File: config.mk
export PLATFORM = ihp-sg13g2
export DESIGN_NAME = sync_fifo
export DESIGN_NICKNAME = d
export VERILOG_FILES = /design/src/rtl/sync_fifo_pkg.sv /design/src/rtl/sync_fifo_ptr.sv /design/src/rtl/sync_fifo.sv
export SDC_FILE = /design/constraint.sdc
export NUM_CORES = 1
export LEC_CHECK = 0
export CORE_ASPECT_RATIO = 0.9
export CORE_MARGIN = 20
export CORE_UTILIZATION = 43
export CTS_CLUSTER_DIAMETER = 100
export DETAILED_ROUTE_END_ITERATION = 10
export DONT_BUFFER_PORTS = 1
export GPL_TIMING_DRIVEN = 0
export PLACE_DENSITY = 0.68
export SYNTH_ARGS = -nofsm -noshare
export SYNTH_HDL_FRONTEND = slang
export SYNTH_SLANG_ARGS = --single-unit
File: constraint.sdc
create_clock -name i_clk -period 1.4 [get_ports i_clk]
set_clock_uncertainty 0.15 [all_clocks]
set_input_delay 0.07 -clock i_clk [delete_from_list [all_inputs] [get_ports i_clk]]
set_output_delay 0.07 -clock i_clk [all_outputs]
set_load 0.1 [all_outputs]
File: src/rtl/sync_fifo_pkg.sv
// Shared defaults for the single-clock first-word-fall-through FIFO.
// Width and depth defaults match the UART <-> Morse byte buffering path.
package sync_fifo_pkg;

   localparam int DEFAULT_WORD_BITS = 8;
   localparam int DEFAULT_ADDR_BITS = 4;

endpackage

File: src/rtl/sync_fifo_ptr.sv
// FIFO pointer: ADDR_BITS index bits plus one wrap bit, advanced by an increment enable.
// The wrap bit lets full and empty be told apart when the index bits match.
module sync_fifo_ptr
   import sync_fifo_pkg::*;
#(
   parameter int ADDR_BITS = DEFAULT_ADDR_BITS
) (
   input  logic               clk_i,
   input  logic               rst_ni,
   input  logic               inc_i,
   output logic [ADDR_BITS:0] ptr_o
);

   localparam logic [ADDR_BITS:0] PTR_ONE = {{ADDR_BITS{1'b0}}, 1'b1};

   logic [ADDR_BITS:0] ptr_q;
   logic [ADDR_BITS:0] ptr_d;

   always_comb begin
      ptr_d = ptr_q;
      if (inc_i) begin
         ptr_d = ptr_q + PTR_ONE;
      end
   end

   always_ff @(posedge clk_i or negedge rst_ni) begin
      if (!rst_ni) begin
         ptr_q <= '0;
      end else begin
         ptr_q <= ptr_d;
      end
   end

   assign ptr_o = ptr_q;

endmodule

File: src/rtl/sync_fifo.sv
// Single-clock first-word-fall-through FIFO with occupancy, almost flags and
// registered one-cycle overflow/underflow pulses. The memory is deliberately not reset.
module sync_fifo
   import sync_fifo_pkg::*;
#(
   parameter int WORD_BITS        = DEFAULT_WORD_BITS,
   parameter int ADDR_BITS        = DEFAULT_ADDR_BITS,
   parameter int ALMOST_FULL_LVL  = (1 << ADDR_BITS) - 1,
   parameter int ALMOST_EMPTY_LVL = 1
) (
   input  logic                 i_clk,
   input  logic                 i_reset,
   input  logic                 i_rd,
   input  logic                 i_wr,
   input  logic [WORD_BITS-1:0] i_wdata,
   output logic                 o_empty,
   output logic                 o_full,
   output logic [WORD_BITS-1:0] o_rdata,
   output logic [ADDR_BITS:0]   o_count,
   output logic                 o_almost_full,
   output logic                 o_almost_empty,
   output logic                 o_overflow,
   output logic                 o_underflow
);

   localparam int DEPTH = 1 << ADDR_BITS;
   localparam logic [ADDR_BITS:0] AF_LVL = ALMOST_FULL_LVL[ADDR_BITS:0];
   localparam logic [ADDR_BITS:0] AE_LVL = ALMOST_EMPTY_LVL[ADDR_BITS:0];

   logic [WORD_BITS-1:0] mem [DEPTH];
   logic [ADDR_BITS:0]   wrPtr;
   logic [ADDR_BITS:0]   rdPtr;
   logic                 isEmpty;
   logic                 isFull;
   logic                 rdAccept;
   logic                 wrAccept;
   logic                 overflow_q;
   logic                 overflow_d;
   logic                 underflow_q;
   logic                 underflow_d;

   assign isEmpty = (wrPtr == rdPtr);
   assign isFull  = (wrPtr[ADDR_BITS-1:0] == rdPtr[ADDR_BITS-1:0]) &&
                    (wrPtr[ADDR_BITS] != rdPtr[ADDR_BITS]);

   // A full FIFO still takes a write when a pop frees the head slot in the same cycle.
   assign rdAccept = i_rd && !isEmpty;
   assign wrAccept = i_wr && (!isFull || rdAccept);

   sync_fifo_ptr #(.ADDR_BITS(ADDR_BITS)) uWrPtr (
      .clk_i  (i_clk),
      .rst_ni (i_reset),
      .inc_i  (wrAccept),
      .ptr_o  (wrPtr)
   );

   sync_fifo_ptr #(.ADDR_BITS(ADDR_BITS)) uRdPtr (
      .clk_i  (i_clk),
      .rst_ni (i_reset),
      .inc_i  (rdAccept),
      .ptr_o  (rdPtr)
   );

   always_ff @(posedge i_clk) begin
      if (wrAccept) begin
         mem[wrPtr[ADDR_BITS-1:0]] <= i_wdata;
      end
   end

   always_comb begin
      overflow_d  = i_wr && isFull && !i_rd;
      underflow_d = i_rd && isEmpty && !i_wr;
   end

   always_ff @(posedge i_clk or negedge i_reset) begin
      if (!i_reset) begin
         overflow_q  <= 1'b0;
         underflow_q <= 1'b0;
      end else begin
         overflow_q  <= overflow_d;
         underflow_q <= underflow_d;
      end
   end

   assign o_empty        = isEmpty;
   assign o_full         = isFull;
   assign o_count        = wrPtr - rdPtr;
   assign o_rdata        = isEmpty ? '0 : mem[rdPtr[ADDR_BITS-1:0]];
   assign o_almost_full  = (o_count >= AF_LVL);
   assign o_almost_empty = (o_count <= AE_LVL);
   assign o_overflow     = overflow_q;
   assign o_underflow    = underflow_q;

endmodule

==> flow_metrics.tcl, run 1 <==
set metrics [dict create \
    synthCells 461 \
    yosys_warnings 1 \
    hold_slack_ns -0.0676 \
    syn_area_per_cell_um2 26.7 \
    dr.pass1.iters 4 \
    clock_latency_ns 0.37 \
    hold_depth 4 \
    grt_pass1_vias 4791 \
    h-tree-depth 5 \
    finalSetupTns_ns -134.85 \
    rows 41 \
    end_kind "register" \
    fanout_violations 1 \
    cts_buffer_depth 3 \
    drtIter0Drc 254 \
    nWellTaps 0 \
    r2r_cells 10 \
    clock_sinks 140 \
    cts-root-buf "buf_8" \
    dp.final_hpwl_um 17000 \
    cp_max_fo 8 \
    grt_max_degree 17 \
    fp.dieH_um 200 \
    synth_area_leader_cell "dfrbpq_1" \
    worst_pin_slew_ns 1.02 \
    crit_path_start_kind "register" \
    fmax_ghz 0.425 \
    slew_violations 0 \
    ys_seq_elements 140 \
    yosysSeqAreaShare_pct 55.7 \
    min_path_type "input port to register" \
    die_area_mm2 0.0438 \
    cp.required_ns 1.49 \
    grt_pass1_wl_um 37600 \
    hold_viol 5 \
    netlist_area_mm2 0.0123 \
    syn2layout_area_growth_pct 33.1 \
    initial_core_util_pct 44.6 \
    cp_data_arrival_time_ns 2.45 \
    wl_per_cell_um 34.9 \
    core_mm2 0.0276 \
    synth_area_leaders "dfrbpq_1 (56%), mux2_1 (19%), mux4_1 (12%), buf_4 (1.8%), xnor2_1 (1.4%)" \
    routabilityCongestion 0.478 \
    drc 0 \
    numCtsBuffers 49 \
    totalWireLength_um 25500 \
    period_needed_ns 2.35 \
    yosys.area.top_type_share_pct 55.7 \
    grt_antenna_before_repair 0 \
    vias 4425 \
    fin_crit_sh_pct 168 \
    slew_headroom_pct 59.4 \
    routed_via_density 6.05 \
    clkTransAtPathRegs_ns 0.03 \
    final_nets 734 \
    n_antenna_cell 0 \
    violations "hold timing, fanout limit, setup timing" \
    grt-ovfl-total 0 \
    ios 31 \
    cts_tree "built" \
    crit_type "register to register" \
    status "finished with violations" \
    ant_nets 0 \
    grtUsageTotal_pct 7.86 \
    layout-drive-gt1-share_pct 21.6 \
    timing.final.ws_setup_ns -0.953 \
    maxCapViolations 0 \
    synth_cell_types 29 \
    fp.dieW_um 218 \
    rsz0062_at_grt "yes" \
    setup_violations 157 \
    io_buffers 0 \
]
-- cells in the mapped netlist (all sizes together) --
cell / count
nor2b: 2
nor2: 14
nand2: 14
tiehi: 1
nor4: 7
dfrbpq: 140
nand4: 2
and3: 2
and4: 1
mux2: 130
a221oi: 1
and2: 8
xnor2: 12
nand2b: 1
xor2: 7
nand3: 2
buf: 49
mux4: 40
nand3b: 1
a21oi: 3
inv: 11
nor3: 7
o21ai: 4
a21o: 2
-- cell families after synthesis --
logic type	synth area share (%)
xor gates and xnor gates	2.24
buffers and inverters	5.01
other	0.0590
and+or+nand+nor	4.56
muxes	31.6
AOI/OAI and AO/OA	0.840
DFF	55.7
-- layout by cell type, fill, tap and decap left out, types with 3 or more instances in the layout --
master         synthesis  final
buf_8                  5     66
dfrbpq_1             140    138
and2_2                 0      8
buf_2                  6     12
inv_8                  0      3
o21ai_1                4      4
xor2_1                 7      7
nor3_2                 0      5
buf_1                 23     61
buf_4                 15      8
nor2_2                 0     13
dlygate4sd3_1          0     13
buf_16                 0     21
mux4_1                40     40
tiehi                  1    128
mux2_1               130    130
nor4_2                 2      6
inv_1                 11     18
nand2_1               13      7
xnor2_1               12     12
nand2_2                1      7
-- metrics by stage --
| stage | instances | worst slack, ns | util, % | area [um2] |
|---|---|---|---|---|
| detailed placement | 611 | -1.25 | 48.8 | 13500 |
| global placement | 588 | -0.887 | 48.2 | 13300 |
| CTS | 718 | -0.884 | 58.5 | 16100 |
| floorplan | 588 | -0.652 | - | 13300 |
| global route | 732 | -1.02 | 59.3 | 16400 |
| finish | 732 | -0.953 | 59.3 | 16400 |
-- worst max-delay path, cell delays in order, from the launching register on --
cell      delay (ns)
dfrbpq_2        0.20
xor2_1          0.75
nor4_2          0.17
nand3b_1        0.11
buf_2           0.10
nand4_1         0.16
buf_4           0.15
buf_1           0.08
nor2_2          0.07
buf_8           0.12
mux2_1          0.17
-- cell type report --
cell class | instances | area (um2)
plain buffers | 47 | 702
clock buffers | 49 | 1500
clock inverters | 12 | 65.3
fillers | 1289 | 11200
inverters | 11 | 129
multi-input cells | 260 | 5000
flip-flops and latches | 140 | 6860
tie cells | 128 | 929
repair buffers | 85 | 1180
-- routing by layer --
layer	part of all wire, %	wire length, um	track usage (%)	up-vias
Metal1	-	-	-	2227
Metal2	52	13300	19.3	2073
Metal3	44	11300	12.7	117
Metal4	3.7	944	0.257	8
Metal5	0.13	33	0	-
-- repair_timing --
item                                    4_1_cts  5_1_grt
setup buffers                                42       17
hold endpoints to repair                    125       10
endpoints found under the setup margin      157      157
hold buffers                                 12        1
cloned                                        0        0
gates resized for setup                     102       18
pin swaps                                    23       19
-- sequential cells by signal, indices dropped and copies added (netlist names) --
signal / cells
o_overflow: 1
o_underflow: 1
uRdPtr.ptr_o: 5
uWrPtr.ptr_o: 5
mem: 128
-- path summary, 6_finish.rpt --
check                                start              end  slack, ns
min                                   i_wr  uWrPtr.ptr_o[1]      -0.07
min in group asynchronous          i_reset  uRdPtr.ptr_o[2]       0.22
max reg2reg                uRdPtr.ptr_o[0]       mem[13][1]      -0.95
max                        uRdPtr.ptr_o[0]       mem[13][1]      -0.95
min reg2reg                uRdPtr.ptr_o[4]  uRdPtr.ptr_o[4]       0.15
max in group asynchronous          i_reset       o_overflow       0.68
Power of run 1 is left out: the tool's default activity adds up to more than one toggle a clock period on the data nets, which glitch-free logic cannot reach.
==> run 2, diff against run 1 <==
--- a/config.mk
+++ b/config.mk
@@ -5,6 +5,8 @@
 export SDC_FILE = /design/constraint.sdc
 export NUM_CORES = 1
 export LEC_CHECK = 0
+export CELL_PAD_IN_SITES_DETAIL_PLACEMENT = 1
+export CELL_PAD_IN_SITES_GLOBAL_PLACEMENT = 1
 export CORE_ASPECT_RATIO = 0.9
 export CORE_MARGIN = 20
 export CORE_UTILIZATION = 43
@@ -12,7 +14,8 @@
 export DETAILED_ROUTE_END_ITERATION = 10
 export DONT_BUFFER_PORTS = 1
 export GPL_TIMING_DRIVEN = 0
-export PLACE_DENSITY = 0.68
+export PLACE_DENSITY = 0.76
+export RECOVER_POWER = 50
 export SYNTH_ARGS = -nofsm -noshare
 export SYNTH_HDL_FRONTEND = slang
 export SYNTH_SLANG_ARGS = --single-unit
==> run 2 against run 1 <==
- the run ends with fanout limit, setup timing unresolved
- design area rose by 0.40%
- cell count fell by 0.68%
- via count rose by 3.8%
- largest cell class unchanged
- maximum frequency barely moved
- global-route usage rose by 0.41 points
- routed wire length rose by 12%
- non-clock buffer count fell by 5
- first-iteration DRC count rose by 13%
- utilization rose by 0.24 points
==> flow_metrics.tcl, run 2 (synthesis gave the netlist of run 1 again) <==
set metrics [dict create \
    status "finished with violations" \
    violations "fanout limit, setup timing" \
    drtIter0Drc 287 \
    dp.final_hpwl_um 18100 \
    fp.dieH_um 200 \
    ios 31 \
    initial_core_util_pct 44.6 \
    wl_metal2_um 15300 \
    period_needed_ns 2.35 \
    end_kind "output port" \
    fanout_violations 1 \
    n_antenna_cell 0 \
    die_area_mm2 0.0438 \
    fill_cells 1528 \
    crit_path_top_delay_cell "o21ai_1" \
    mostFrequentLayoutCell "dfrbpq_1" \
    layout_common_cells "dfrbpq_1 (137), mux2_1 (130), tiehi (128)" \
    grt-ovfl-total 0 \
    reg2reg_from "uRdPtr.ptr_o[0]" \
    grt_pass1_wl_um 39500 \
    seq_area_mm2 0.00686 \
    slew_violations 0 \
    io_buffers 0 \
    min_path_type "input port to register" \
    dr.pass1.iters 4 \
    metal3WireLength_um 11900 \
    crit_cells 7 \
    timing.final.ws_setup_ns -0.953 \
    clock_sinks 140 \
    grt_pass1_vias 4898 \
    cp-endpoint "o_almost_full" \
    rsz0062_at_grt "yes" \
    path_buf_inv 1 \
    cp_data_arrival_time_ns 2.13 \
    nWellTaps 0 \
    top_layer_used "Metal5" \
    slew_headroom_pct 55.9 \
    r2r_slack_ns -0.94 \
    syn2layout_area_growth_pct 33.6 \
    cts_buffer_depth 3 \
    worstReg2RegEnd "mem[0][5]" \
    cts-root-buf "buf_8" \
    crit_start "uRdPtr.ptr_o[0]" \
    crit_path_start_kind "register" \
    drc 0 \
    layout-drive-gt1-share_pct 22.6 \
    cp.required_ns 1.18 \
    fp.dieW_um 218 \
    totalWireLength_um 28500 \
    routed_via_density 6.32 \
    maxCapViolations 0 \
    grtUsageTotal_pct 8.26 \
    hold_viol 0 \
    dp_slack_ns -1.26 \
    final_nets 729 \
    clkTransAtPathRegs_ns 0.03 \
    numCtsBuffers 49 \
    wl_per_cell_um 39.2 \
    core_mm2 0.0276 \
    cts_tree "built" \
    routabilityCongestion 0.469 \
    cp_max_fo 3 \
    ant_nets 0 \
    largest_reg_flops 128 \
    clock_latency_ns 0.37 \
    max_stage_delay_ns 0.89 \
    crit_chain "buf_8, nor2b_2, a21oi_2, nor2_2, a21oi_2, xor2_1, o21ai_1" \
    multi_input_area_mm2 0.00500 \
    h-tree-depth 5 \
    path_delay_family "compound AO/OA/AOI/OAI gates" \
    wl_metal4_um 1200 \
    worst_pin_slew_ns 1.11 \
    r2r_cells 8 \
    fmax_ghz 0.425 \
    crit_type "register to output port" \
    grt_max_degree 17 \
    fin_crit_sh_pct 168 \
    grt_antenna_before_repair 0 \
    rows 41 \
    setup_violations 157 \
    vias 4593 \
    crit_top_cell "a21oi_2" \
]
-- run 2: routing by layer --
| metal | up-vias | GRT usage, % |
|---|---|---|
| Metal1 | 2221 | - |
| Metal2 | 2260 | 21.0 |
| Metal3 | 110 | 13.0 |
| Metal4 | 2 | 0.154 |
| Metal5 | - | 0 |
-- run 2: area by class of cell --
| class | instances | area share (%) |
|---|---|---|
| Sequential cell | 140 | 41.7 |
| Buffer | 47 | 4.31 |
| Inverter | 11 | 0.739 |
| Tie cell | 128 | 5.65 |
| Clock inverter | 12 | 0.397 |
| Clock buffer | 49 | 9.15 |
| Multi-Input combinational cell | 260 | 30.4 |
| Timing Repair Buffer | 80 | 7.59 |
-- run 2: through the flow --
stage	hold slack (ns)	cell area, um2	utilization (%)	TNS [ns]	std cells
floorplan	-0.0213	13300	-	-87.85	588
global placement	-0.0170	13300	48.2	-126.42	588
detailed placement	-0.0137	13500	48.9	-145.70	612
CTS	0.0421	16200	58.5	-127.77	715
global route	0.0327	16400	59.6	-142.03	727
finish	0.0617	16400	59.6	-128.92	727
-- run 2: how the worst min path moves through the flow --
stage,cells past startpoint,from,end
2_1_floorplan,1,i_rd,o_overflow
3_3_place_gp,1,i_rd,o_overflow
3_5_place_dp,1,i_rd,o_overflow
4_1_cts,2,i_rd,o_overflow
5_1_grt,2,i_rd,o_overflow
6_report,2,i_rd,o_overflow
-- run 2: what timing repair did --
action / 4_1_cts / 5_1_grt
resized for setup: 99 / 31
pin swaps: 27 / 23
setup buffers: 36 / 27
endpoints found under the hold margin: 122 / 0
hold buffers: 14 / 0
setup endpoints to repair: 157 / 157
Power of run 2 is left out for the same reason.
